**src/rtl/hwrandom_pipe.sv**
```systemverilog
// Entropy pipeline: XOR-reduced ring-oscillator samples, optional von Neumann
// debiasing, word assembly, repetition-count health test and a FWFT output FIFO.
module hwrandom_pipe #(
  parameter int NUM_RINGOSCS = 131,
  parameter int WORD_BITS    = 8,
  parameter int SAMPLE_DIV   = 64,
  parameter int FIFO_DEPTH   = 16,
  parameter int RCT_LIMIT    = 32
) (
  input  logic                          clk,
  input  logic                          reset,
  input  logic [NUM_RINGOSCS-1:0]       ring_bits,
  input  logic                          mode,
  output logic [WORD_BITS-1:0]          out_data,
  output logic                          out_valid,
  input  logic                          out_ready,
  output logic [$clog2(FIFO_DEPTH):0]   fifo_count,
  output logic                          health_fail,
  output logic [31:0]                   disp_word
);

  localparam int CW = $clog2(FIFO_DEPTH) + 1;
  localparam int PW = $clog2(FIFO_DEPTH);
  localparam int DW = $clog2(SAMPLE_DIV);
  localparam int RW = $clog2(RCT_LIMIT + 1);
  localparam int BW = $clog2(WORD_BITS + 1);

  logic [NUM_RINGOSCS-1:0] sync1, sync2;
  logic [DW-1:0]           div_cnt;
  logic                    strobe, raw_bit;
  logic [RW-1:0]           run_cnt;
  logic                    last_bit;
  logic                    mode_q;
  logic                    pair_full, pair_first;
  logic                    acc_valid, acc_bit;
  logic [WORD_BITS-1:0]    word, word_next, push_word;
  logic [WORD_BITS:0]      word_wide;
  logic [BW-1:0]           bit_cnt;
  logic                    push_pend;
  logic [WORD_BITS-1:0]    mem [FIFO_DEPTH];
  logic [PW-1:0]           wr_ptr, rd_ptr;
  logic [CW-1:0]           count;
  logic                    pop, full, wr_ok;
  logic [15:0]             drop_cnt, last_pushed, push_low;

  assign strobe    = (div_cnt == DW'(SAMPLE_DIV - 1));
  assign raw_bit   = ^sync2;
  assign word_wide = {word, acc_bit};
  assign word_next = word_wide[WORD_BITS-1:0];

  always_ff @(posedge clk or posedge reset) begin
    if (reset) begin
      sync1   <= '0;
      sync2   <= '0;
      div_cnt <= '0;
    end else begin
      sync1   <= ring_bits;
      sync2   <= sync1;
      div_cnt <= strobe ? '0 : div_cnt + DW'(1);
    end
  end

  // Run length saturates at the limit; the sticky flag follows one cycle later.
  always_ff @(posedge clk or posedge reset) begin
    if (reset) begin
      run_cnt     <= '0;
      last_bit    <= 1'b0;
      health_fail <= 1'b0;
    end else begin
      if (strobe) begin
        last_bit <= raw_bit;
        if (run_cnt == '0 || raw_bit != last_bit)
          run_cnt <= RW'(1);
        else if (run_cnt != RW'(RCT_LIMIT))
          run_cnt <= run_cnt + RW'(1);
      end
      if (run_cnt == RW'(RCT_LIMIT))
        health_fail <= 1'b1;
    end
  end

  always_comb begin
    acc_valid = 1'b0;
    acc_bit   = raw_bit;
    if (strobe && !health_fail) begin
      if (!mode) begin
        acc_valid = 1'b1;
      end else if (pair_full && raw_bit != pair_first) begin
        acc_valid = 1'b1;
        acc_bit   = pair_first;
      end
    end
  end

  // A mode change or a health failure discards any half-built pair and word.
  always_ff @(posedge clk or posedge reset) begin
    if (reset) begin
      mode_q     <= 1'b0;
      pair_full  <= 1'b0;
      pair_first <= 1'b0;
      word       <= '0;
      bit_cnt    <= '0;
      push_pend  <= 1'b0;
      push_word  <= '0;
    end else begin
      mode_q    <= mode;
      push_pend <= 1'b0;
      if (health_fail || mode != mode_q) begin
        pair_full <= 1'b0;
        word      <= '0;
        bit_cnt   <= '0;
      end else begin
        if (strobe && mode) begin
          pair_full <= !pair_full;
          if (!pair_full) pair_first <= raw_bit;
        end
        if (acc_valid) begin
          word <= word_next;
          if (bit_cnt == BW'(WORD_BITS - 1)) begin
            bit_cnt   <= '0;
            push_pend <= 1'b1;
            push_word <= word_next;
          end else begin
            bit_cnt <= bit_cnt + BW'(1);
          end
        end
      end
    end
  end

  generate
    if (WORD_BITS >= 16) begin : g_low_wide
      assign push_low = push_word[15:0];
    end else begin : g_low_narrow
      assign push_low = {{(16 - WORD_BITS){1'b0}}, push_word};
    end
  endgenerate

  assign full  = (count == CW'(FIFO_DEPTH));
  assign pop   = (count != '0) && out_ready;
  assign wr_ok = push_pend && (!full || pop);

  always_ff @(posedge clk or posedge reset) begin
    if (reset) begin
      for (int i = 0; i < FIFO_DEPTH; i++) mem[i] <= '0;
      wr_ptr      <= '0;
      rd_ptr      <= '0;
      count       <= '0;
      drop_cnt    <= '0;
      last_pushed <= '0;
    end else begin
      if (wr_ok) begin
        mem[wr_ptr] <= push_word;
        wr_ptr      <= wr_ptr + PW'(1);
        last_pushed <= push_low;
      end else if (push_pend && drop_cnt != 16'hFFFF) begin
        drop_cnt <= drop_cnt + 16'd1;
      end
      if (pop) rd_ptr <= rd_ptr + PW'(1);
      case ({wr_ok, pop})
        2'b10:   count <= count + CW'(1);
        2'b01:   count <= count - CW'(1);
        default: count <= count;
      endcase
    end
  end

  assign out_data   = mem[rd_ptr];
  assign out_valid  = (count != '0);
  assign fifo_count = count;
  assign disp_word  = {drop_cnt, last_pushed};

endmodule

```
**config.mk**
```make
export PLATFORM = ihp-sg13g2
export DESIGN_NAME = hwrandom_pipe
export DESIGN_NICKNAME = d
export VERILOG_FILES = /design/src/rtl/hwrandom_pipe.sv
export SDC_FILE = /design/constraint.sdc
export NUM_CORES = 1
export LEC_CHECK = 0
export BUFFER_PORTS_ARGS = -buffer_cell sg13g2_buf_2
export CORE_ASPECT_RATIO = 2
export CORE_MARGIN = 18
export CORE_UTILIZATION = 40
export DETAILED_ROUTE_END_ITERATION = 8
export PLACE_DENSITY = 0.67
export SYNTH_ARGS = -nofsm -noshare
export SYNTH_HDL_FRONTEND = slang
export SYNTH_SLANG_ARGS = --single-unit
```
**constraint.sdc**
```tcl
create_clock -name clk -period 9.3 [get_ports clk]
set_clock_uncertainty 0.2 [all_clocks]
set_input_delay 0.93 -clock clk [delete_from_list [all_inputs] [get_ports clk]]
set_output_delay 0.93 -clock clk [all_outputs]
set_load 0.02 [all_outputs]
```
==> flow_summary_export.csv, run 1 <==
group,metric,value,unit
sta,fin_tns_setup,0,ns
finish,final_cells,1437,
floorplanning,rows,104,
sta,post-route-min-period,3.72,ns
power_and_ir_drop,switching_share,15.9,%
routing,post-route-drc-count,0,
clock_network,cts_tree,"done",
logic_synthesis,synth_top_area_cell,"dfrbpq_1",
routing,ant_nets,0,
placed_design,place_hpwl,35.0,mm
power_and_ir_drop,switching_power,0.780,mW
finish,design_area,38300,um2
routing,metal2_length,30.9,mm
global_routing,grt_pass1_wl,75.0,mm
sta,setup_slack,5.58,ns
logic_synthesis,syn-cell-area,31300,um2
placed_design,place_ws,5.90,ns
clock_network,htreeDepth,4,
routing,routed_via_density,6.20,
sta,drv_fanout,1,
floorplanning,start_util,40.4,%
routing,via_count,8909,
global_routing,grt_pass1_vias,9733,
routing,metal3_length,18.3,mm
routing,first_pass_iters,5,
logic_synthesis,synth.area.top_cells,"dfrbpq_1 (73%), mux2_1 (8.8%), xnor2_1 (6.5%)",
routing,dr_wl_metal4,395,um
clock_network,worstSkewPairLatency,0.32,ns
run,cap_viol_max_count,0,
placed_design,placed_cells,1275,
sta,rsz0062_at_grt,"no",
clock_network,cts.clk_slew.worst_paths,0.02,ns
sta,hold_ws,-0.00589,ns
hold_path,whs_path_depth,0,
logic_synthesis,syn_area_per_cell,29.9,um2
hold_path,hold_path.class,"reg2reg",
floorplanning,die_area,101000,um2
worst_setup_path,crit_chain,"buf_1 > buf_1 > buf_1 > buf_1 > mux4_1 > mux4_1 > buf_2",
clock_network,cts_buffers,75,
outcome,violations,"hold timing, fanout limit",
worst_setup_path,crit_required,8.17,ns
sta,setup_violations,0,
logic_synthesis,yosysWarnings,1,
routing,wirelength,49.6,mm
global_routing,grt_overflow,0,
finish,final_common_cell,"dfrbpq_1",
worst_setup_path,start_kind,"register",
logic_synthesis,synthFlopType,"dfrbpq_1",
clock_network,root_buffer,"buf_16",
clock_network,cts_setup_buffers,0,
floorplanning,fp.coreArea,77600,um2
worst_setup_path,reg2regPathDepth,12,
finish,areaGrowthSynthToFinish,22.3,%
power_and_ir_drop,ir_worst_vdd,1.89,mV
global_routing,grt_start_max_net_pins,17,
finish,drive_above_1_share,18.0,%
sta,tightest_slew,0.807,ns
power_and_ir_drop,finalPower,4.91,mW
power_and_ir_drop,p_per_area,128,nW/um2
worst_setup_path,critPathMaxStageDelay,0.39,ns
clock_network,cts_buffer_depth,3,
sta,relSlewSlack,67.8,%
finish,post-route-util,49.4,%
floorplanning,die_x,234,um
sta,hold_viol_final,18,
clock_network,cts.sinks,464,
global_routing,grt_antenna_before_repair,0,
power_and_ir_drop,p_leak,2810,nW
power_and_ir_drop,sequentialPowerShare,55.6,%
power_and_ir_drop,pwr-share-comb,6.5,%
worst_setup_path,crit_type,"reg2out",
logic_synthesis,netlist-cell-type-count,28,
logic_synthesis,ys_ff_latch,464,
worst_setup_path,endpoint_kind,"primary output",
floorplanning,pin_count,182,
routing,post_drt_wl_per_cell,34.5,um
worst_setup_path,crit_slowest_cell,"buf_1",
floorplanning,tap_cells,0,
finish,num_antenna_cells,0,
sta,fmax,269,MHz
worst_setup_path,path_max_fanout,8,
outcome,status,"complete, but fails checks",
logic_synthesis,synth_top_area_share,72.6,%
sta,post-route-period-util,40.0,%
finish,nNetsFinal,1568,
placed_design,globalplace.congestion,0.575,
placed_design,portBuffers,173,
sta,maxSlewViolCount,0,
placed_design,placed_cell_area,33300,um2
finish,layout_common_cells,"dfrbpq_1 (464), buf_2 (173), mux2_1 (151)",
routing,drt_iter0_drc,415,
floorplanning,dieHeight,432,um
logic_synthesis,synthCells,1046,
worst_setup_path,cp_common_cell,"buf_1",
logic_synthesis,ys_seq_area_share,72.6,%
power_and_ir_drop,p_int,4.13,mW
worst_setup_path,cp.arrival,2.59,ns
global_routing,grt_usage,6.56,%
power_and_ir_drop,p_clk_share,37.8,%
state kept, by name, indices dropped and copies added (netlist names), 4 cells and up:
name / cells
bit_cnt: 4
drop_cnt: 16
sync1: 131
fifo_count: 5
rd_ptr: 4
wr_ptr: 4
word: 7
mem: 128
sync2: 131
last_pushed: 8
run_cnt: 6
push_word: 8
div_cnt: 6
cells by family (layout without fill, tap and decap cells):
logic type / after synthesis / count (layout) / share of synthesized area, %
AOI/OAI and AO/OA: 24 / 24 / 0.753
xor gates and xnor gates: 169 / 169 / 7.83
buffers and inverters: 75 / 459 / 1.68
DFF: 464 / 464 / 72.6
muxes: 194 / 194 / 13.8
other: 1 / 8 / 0.0232
and+or+nand+nor: 119 / 119 / 3.30
cells in the mapped netlist (5+ instances only):
| library cell | count |
|---|---|
| inv_1 | 13 |
| mux4_1 | 40 |
| o21ai_1 | 10 |
| buf_1 | 59 |
| nand2b_1 | 6 |
| nor2_1 | 20 |
| a21oi_1 | 9 |
| xnor2_1 | 141 |
| xor2_1 | 28 |
| nor2b_1 | 5 |
| nand3_1 | 20 |
| and2_1 | 13 |
| mux2_1 | 151 |
| nor3_1 | 8 |
| nand2_1 | 31 |
| dfrbpq_1 | 464 |
power by group through the flow:
stage	logic (mW)	registers [mW]	clock network, mW
2_1_floorplan	0.216	2.82	0
3_3_place_gp	0.302	2.75	0
3_5_place_dp	0.304	2.75	0
4_1_cts	0.324	2.73	1.87
5_1_grt	0.359	2.73	1.95
6_report	0.321	2.73	1.86
final timing paths:
path	slack [ns]	end	startpoint
max	5.58	out_data[6]	rd_ptr[0]$_DFFE_PP0P_
min	-0.006	sync2[116]$_DFF_PP0_	sync1[116]$_DFF_PP0_
max reg2reg	6.52	push_word[1]$_DFFE_PP0P_	sync2[63]$_DFF_PP0_
min reg2reg	-0.006	sync2[116]$_DFF_PP0_	sync1[116]$_DFF_PP0_
max in group asynchronous	6.35	drop_cnt[10]$_DFFE_PP0P_	reset
min in group asynchronous	0.72	sync1[103]$_DFF_PP0_	reset
critical path: cells and delay by family (launching register included):
family                 cells  cell delay, ns
DFF                        1            0.29
muxes                      2            0.52
buffers and inverters      5            1.46
routing by layer:
metal | vias to the layer above | global-route usage [%] | part of all wire (%)
Metal5 | - | 0 | 0
Metal4 | 0 | 0 | 0.80
Metal3 | 54 | 8.57 | 37
Metal2 | 4115 | 18.8 | 62
Metal1 | 4740 | - | -
timing repair:
| item | in CTS | in global routing |
|---|---|---|
| hold buffers | 78 | 3 |
| gates resized for setup | 0 | 0 |
| endpoints found under the hold margin | 78 | 3 |
area by class of cell:
cell class / instances / area (um2)
timing repair buffer: 365 / 3700
multi-input combinational: 506 / 8050
tie: 8 / 58.1
fill: 3864 / 39300
sequential: 464 / 22700
inverter: 13 / 70.8
clock buffer: 81 / 3670
No activity file was read; power rests on OpenSTA's default activity.
==> run 2, diff against run 1 <==
Settings changed: ABC_AREA set to 1, PLACE_DENSITY 0.67 to 0.64.
Clock period 9.3 ns to 3.65 ns, I/O delays scaled along.
==> run 2 against run 1 <==
- worst setup slack got worse by 4.6 ns
- the run still ends with hold timing, fanout limit unresolved
- largest cell class unchanged
- combinational power increased to 5.0 times the previous value
- clock-buffer cell count is the same
- total power rose to 2.7 times the previous value
- highest routed layer is now Metal5
- register-to-register slack worse by 5.3 ns
- sequential share of layout area down 4.9 points
- non-clock buffer count increased by 197
- sequential cell count unchanged
- core utilization is 3.3 points higher
- wire length grew 16%
- critical endpoint is now out_data[5]
- cell area grew 9.0%
==> flow_summary_export.csv, run 2 <==
group,metric,value,unit
outcome,status,"complete, but fails checks",
outcome,violations,"hold timing, fanout limit",
sta,tightest_slew,0.510,ns
hold_path,whs_path_depth,0,
worst_setup_path,endpoint_kind,"primary output",
clock_network,cts.sinks,464,
finish,final_common_cell,"dfrbpq_1",
finish,post-route-util,52.6,%
worst_setup_path,start_kind,"register",
finish,nNetsFinal,2174,
floorplanning,start_util,40.4,%
routing,first_pass_iters,4,
sta,rsz0062_at_grt,"no",
finish,largestRegisters,"sync1 x131, sync2 x131, mem x128",
global_routing,grt_start_max_net_pins,17,
worst_setup_path,reg2reg_slack,1.22,ns
worst_setup_path,cp.arrival,2.13,ns
worst_setup_path,crit_type,"reg2out",
routing,via_count,12000,
logic_synthesis,synthCells,1456,
sta,post-route-period-util,73.8,%
global_routing,grt_pass1_wl,88.7,mm
placed_design,placed_cell_area,34400,um2
global_routing,grt_antenna_before_repair,0,
routing,wirelength,57.5,mm
logic_synthesis,ys_top_cells_by_count,"dfrbpq_1 (464), nand2_1 (256), o21ai_1 (166)",
finish,design_area,41700,um2
finish,final_cells,2043,
logic_synthesis,synth_top_area_share,70.9,%
logic_synthesis,syn-cell-area,32000,um2
clock_network,cts_tree,"done",
sta,hold_viol_final,18,
logic_synthesis,syn_area_per_cell,22.0,um2
clock_network,cts_resized,0,
worst_setup_path,path_max_fanout,8,
logic_synthesis,ys_ff_latch,464,
sta,fmax,371,MHz
sta,relSlewSlack,79.7,%
placed_design,place_hpwl,38.9,mm
logic_synthesis,synth_top_area_cell,"dfrbpq_1",
finish,drive_above_1_share,13.2,%
floorplanning,dieHeight,436,um
floorplanning,pin_count,182,
global_routing,grt_usage,7.40,%
sta,drv_fanout,1,
logic_synthesis,ys_seq_area_share,70.9,%
hold_path,hold_path.class,"reg2reg",
finish,areaGrowthSynthToFinish,30.2,%
power_and_ir_drop,p_per_area,321,nW/um2
logic_synthesis,synth.most_common_cell,"dfrbpq_1",
sta,setup_violations,0,
floorplanning,die_area,103000,um2
worst_setup_path,r2r-end,"word[4]$_DFFE_PP0P_",
global_routing,grt_pass1_vias,12300,
routing,post-route-drc-count,0,
logic_synthesis,netlist-cell-type-count,28,
global_routing,grt_overflow,0,
clock_network,cts_buffers,75,
logic_synthesis,yosysWarnings,1,
floorplanning,die_x,236,um
sta,post-route-min-period,2.69,ns
floorplanning,tap_cells,0,
clock_network,cts.clk_slew.worst_paths,0.02,ns
sta,maxSlewViolCount,0,
placed_design,place_ws,1.19,ns
hold_path,hp-start,"sync1[111]$_DFF_PP0_",
sta,hold_ws,-0.00730,ns
finish,layout_common_cells,"dfrbpq_1 (464), nand2_1 (256), dlygate4sd3_1 (224)",
routing,post_drt_wl_per_cell,28.2,um
placed_design,globalplace.congestion,0.536,
clock_network,root_buffer,"buf_16",
hold_path,min_to,"sync2[111]$_DFF_PP0_",
routing,routed_via_density,5.88,
placed_design,placed_cells,1738,
worst_setup_path,r2r-start,"sync2[92]$_DFF_PP0_",
sta,fin_tns_setup,0,ns
routing,ant_nets,0,
clock_network,cts_setup_buffers,0,
finish,num_antenna_cells,0,
worst_setup_path,reg2regPathDepth,15,
sta,setup_slack,0.957,ns
routing,drt_iter0_drc,780,
worst_setup_path,crit_required,3.08,ns
clock_network,htreeDepth,4,
power_and_ir_drop,finalPower,13.4,mW
floorplanning,rows,105,
clock_network,worstSkewPairLatency,0.31,ns
power_and_ir_drop,p_leak,2730,nW
floorplanning,fp.coreArea,79300,um2
power_and_ir_drop,ir_worst_vdd,4.09,mV
clock_network,cts_buffer_depth,3,
logic_synthesis,synthFlopType,"dfrbpq_1",
run,cap_viol_max_count,0,
logic_synthesis,synth.area.top_cells,"dfrbpq_1 (71%), xnor2_1 (5.9%), nand2_1 (5.8%)",
placed_design,portBuffers,173,
## run 2: critical path: stages, from the launching register on
cell	delay (ns)
dfrbpq_1	0.22
buf_1	0.22
buf_1	0.24
buf_1	0.22
buf_1	0.22
buf_1	0.17
nand2b_1	0.09
nand3_1	0.06
nand3_1	0.10
nand3_1	0.07
nand2_1	0.08
buf_2	0.12
## run 2: cells by family after synthesis
kind of cell	synth area share (%)
buffers and inverters	2.46
AO/OA/AOI/OAI	6.81
multiplexers	0.340
XOR/XNOR	7.75
flip-flops	70.9
AND/OR/NAND/NOR	11.7
other	0.0227
## run 2: layout make-up
cell class	instances	area (um2)
Clock buffer	81	3670
Fill cell	3999	37500
Inverter	55	316
Multi-Input combinational cell	873	8510
Sequential cell	464	22700
Tie cell	8	58.1
Timing Repair Buffer	562	6420
## run 2: per-layer routing
layer   global-route usage (%)  up-vias  wire length, um  share of wire, %
Metal1                       -     6319                -                 -
Metal2                    21.4     5411            35500                62
Metal3                    9.23      281            20000                35
Metal4                   0.182        2             1990               3.5
Metal5                       0        -                8             0.014
## run 2: power by group
part | internal [mW] | switching [mW]
clock | 3.22 | 1.52
sequential | 6.98 | 0.0688
combinational | 0.662 | 0.946
## run 2: what timing repair did
item	CTS	global route
hold endpoints to repair	221	4
hold buffers	221	3
setup endpoints to repair	0	0
## run 2: worst max-delay path by stage
stage	startpoint	end	slack (ns)	depth (start not counted)
6_report	rd_ptr[0]$_DFFE_PP0P_	out_data[5]	0.96	11
5_1_grt	rd_ptr[0]$_DFFE_PP0P_	out_data[0]	0.74	11
4_1_cts	rd_ptr[1]$_DFFE_PP0P_	out_data[1]	0.93	11
3_5_place_dp	sync2[92]$_DFF_PP0_	word[4]$_DFFE_PP0P_	1.19	15
3_3_place_gp	sync2[92]$_DFF_PP0_	word[1]$_DFFE_PP0P_	1.22	15
2_1_floorplan	reset	bit_cnt[0]$_DFFE_PP0P_	0.88	1
==> run 3, diff against run 2 <==
Clock period 3.65 ns to 2.7 ns, I/O delays scaled along.
==> run 3 against run 2 <==
- the run still ends with hold timing, fanout limit unresolved
- combinational power rose by 35%
- clock-buffer cell count did not move
- worst setup slack got worse by 0.71 ns
- global-route usage rose by 0.11 points
- clock power rose by 35%
- cell count rose by 1.0%
- wire length rose by 1.4%
- critical path depth fell by 1
- via count barely moved
- critical path type unchanged
- critical endpoint is now out_data[1]
- largest cell class unchanged
- largest power group unchanged
==> flow_summary_export.csv, run 3 (synthesis gave the netlist of run 2 again) <==
group,metric,value,unit
clock_network,cts.sinks,464,
finish,drive_above_1_share,13.7,%
worst_setup_path,cp_num_buf_inv,5,
power_and_ir_drop,p_per_area,431,nW/um2
power_and_ir_drop,pwr-share-comb,12.1,%
sta,hold_viol_final,10,
outcome,violations,"hold timing, fanout limit",
sta,rsz0062_at_grt,"no",
clock_network,worstSkewPairLatency,0.32,ns
routing,drt_iter0_drc,661,
routing,routed_via_density,5.82,
sta,post-route-period-util,90.8,%
routing,metal3_length,20.0,mm
power_and_ir_drop,switching_power,3.42,mW
placed_design,globalplace.congestion,0.564,
floorplanning,start_util,40.4,%
placed_design,place_ws,0.354,ns
sta,maxSlewViolCount,0,
worst_setup_path,endpoint_kind,"primary output",
sta,fmax,408,MHz
finish,areaGrowthSynthToFinish,31.2,%
power_and_ir_drop,p_leak,2710,nW
finish,n_fill_cell,3983,
floorplanning,dieHeight,436,um
routing,wirelength,58.3,mm
routing,dr_wl_metal4,1.99,mm
finish,final_cells,2064,
global_routing,grt_pass1_vias,12300,
clock_network,cts_buffers,75,
finish,nNetsFinal,2195,
hold_path,hold_path.class,"reg2reg",
global_routing,grt_pass1_wl,89.7,mm
floorplanning,rows,105,
worst_setup_path,crit_slowest_cell,"dfrbpq_1",
finish,multi_input_area,8510,um2
floorplanning,die_area,103000,um2
run,cap_viol_max_count,0,
clock_network,cts.clk_slew.worst_paths,0.02,ns
sta,setup_slack,0.248,ns
finish,largestRegisters,"sync1 x131, sync2 x131, mem x128",
placed_design,portBuffers,173,
worst_setup_path,path_max_fanout,8,
floorplanning,pin_count,182,
sta,hold_ws,-0.00622,ns
routing,post_drt_wl_per_cell,28.3,um
floorplanning,die_x,236,um
power_and_ir_drop,ir_worst_vdd,9.64,mV
clock_network,root_buffer,"buf_16",
worst_setup_path,start_kind,"register",
finish,final_common_cell,"dfrbpq_1",
global_routing,grt_antenna_before_repair,1,
worst_setup_path,critPathMaxStageDelay,0.30,ns
worst_setup_path,cp.arrival,1.98,ns
power_and_ir_drop,switching_share,18.9,%
worst_setup_path,crit_type,"reg2out",
routing,ant_nets,0,
floorplanning,tap_cells,0,
power_and_ir_drop,sequentialPowerShare,52.6,%
sta,fin_tns_setup,0,ns
global_routing,grt_overflow,0,
clock_network,htreeDepth,4,
power_and_ir_drop,p_int,14.7,mW
placed_design,place_hpwl,39.7,mm
routing,via_count,12000,
outcome,status,"complete, but fails checks",
sta,drv_fanout,1,
global_routing,grt_start_max_net_pins,17,
power_and_ir_drop,p_clk_share,35.4,%
placed_design,placed_cell_area,34500,um2
sta,setup_violations,0,
clock_network,cts_tree,"done",
sta,relSlewSlack,83.1,%
finish,num_antenna_cells,0,
clock_network,cts_buffer_depth,3,
worst_setup_path,cp_common_cell,"buf_1",
sta,post-route-min-period,2.45,ns
worst_setup_path,crit_chain,"buf_1 > buf_1 > buf_1 > buf_1 > nand2b_1 > nand3_1 > a21oi_1 > nor3_1 > nor2_1 > buf_2",
finish,design_area,42000,um2
floorplanning,fp.coreArea,79300,um2
finish,seqCellArea,22700,um2
routing,metal2_length,36.3,mm
routing,first_pass_iters,4,
finish,layout_common_cells,"dfrbpq_1 (464), nand2_1 (256), dlygate4sd3_1 (235)",
placed_design,placed_cells,1748,
worst_setup_path,crit_required,2.23,ns
global_routing,grt_usage,7.51,%
worst_setup_path,crit_family,"buffers and inverters",
sta,tightest_slew,0.423,ns
routing,post-route-drc-count,0,
power_and_ir_drop,finalPower,18.1,mW
## run 3: through the flow
stage | hold slack, ns | utilization [%]
floorplan | -0.0164 | -
global placement | -0.0162 | 43.6
detailed placement | -0.0158 | 43.6
CTS | 0.000513 | 53.0
global route | -0.00123 | 53.0
finish | -0.00622 | 53.0
## run 3: worst reg2reg max path: cells and delay by family, from the launching register on
family	cells	stage delay, ns
xor gates and xnor gates	5	0.82
and+or+nand+nor	7	0.72
DFF	1	0.18
buffers and inverters	1	0.17
AOI/OAI and AO/OA	1	0.12
## run 3: final cells by class
type	instances	area share, %
clock buffer	81	8.74
sequential	464	54.1
multi-input combinational	873	20.3
inverter	55	0.751
tie	8	0.138
timing repair buffer	583	16.0
## run 3: power groups by stage
stage / Combinational, mW / Clock, mW / Sequential [mW]
detailed placement: 1.98 / 0 / 9.59
CTS: 2.19 / 6.46 / 9.53
global route: 2.42 / 6.74 / 9.55
floorplan: 1.33 / 0 / 9.62
finish: 2.18 / 6.41 / 9.53
global placement: 1.95 / 0 / 9.59
## run 3: layer usage
layer	global-route usage, %	up-vias	share of wire, %
Metal2	21.6	5400	62
Metal3	9.24	245	34
Metal4	0.430	2	3.4
Metal1	-	6369	-
Metal5	0	-	0.0069
## run 3: final timing paths
| check | slack [ns] | from | to | cells past startpoint |
|---|---|---|---|---|
| min | -0.006 | sync1[109]$_DFF_PP0_ | sync2[109]$_DFF_PP0_ | 0 |
| max in group asynchronous | 1.33 | reset | sync2[94]$_DFF_PP0_ | 6 |
| min in group asynchronous | 0.15 | reset | mem[63]$_DFFE_PP0P_ | 3 |
| max | 0.25 | rd_ptr[0]$_DFFE_PP0P_ | out_data[1] | 10 |
| min reg2reg | -0.006 | sync1[109]$_DFF_PP0_ | sync2[109]$_DFF_PP0_ | 0 |
| max reg2reg | 0.36 | sync2[96]$_DFF_PP0_ | word[3]$_DFFE_PP0P_ | 14 |
## run 3: repair_timing
item | CTS | global route
setup buffers | 0 | 0
setup endpoints to repair | 0 | 0
hold buffers | 234 | 1
resized for setup | 0 | 0
hold endpoints to repair | 235 | 2
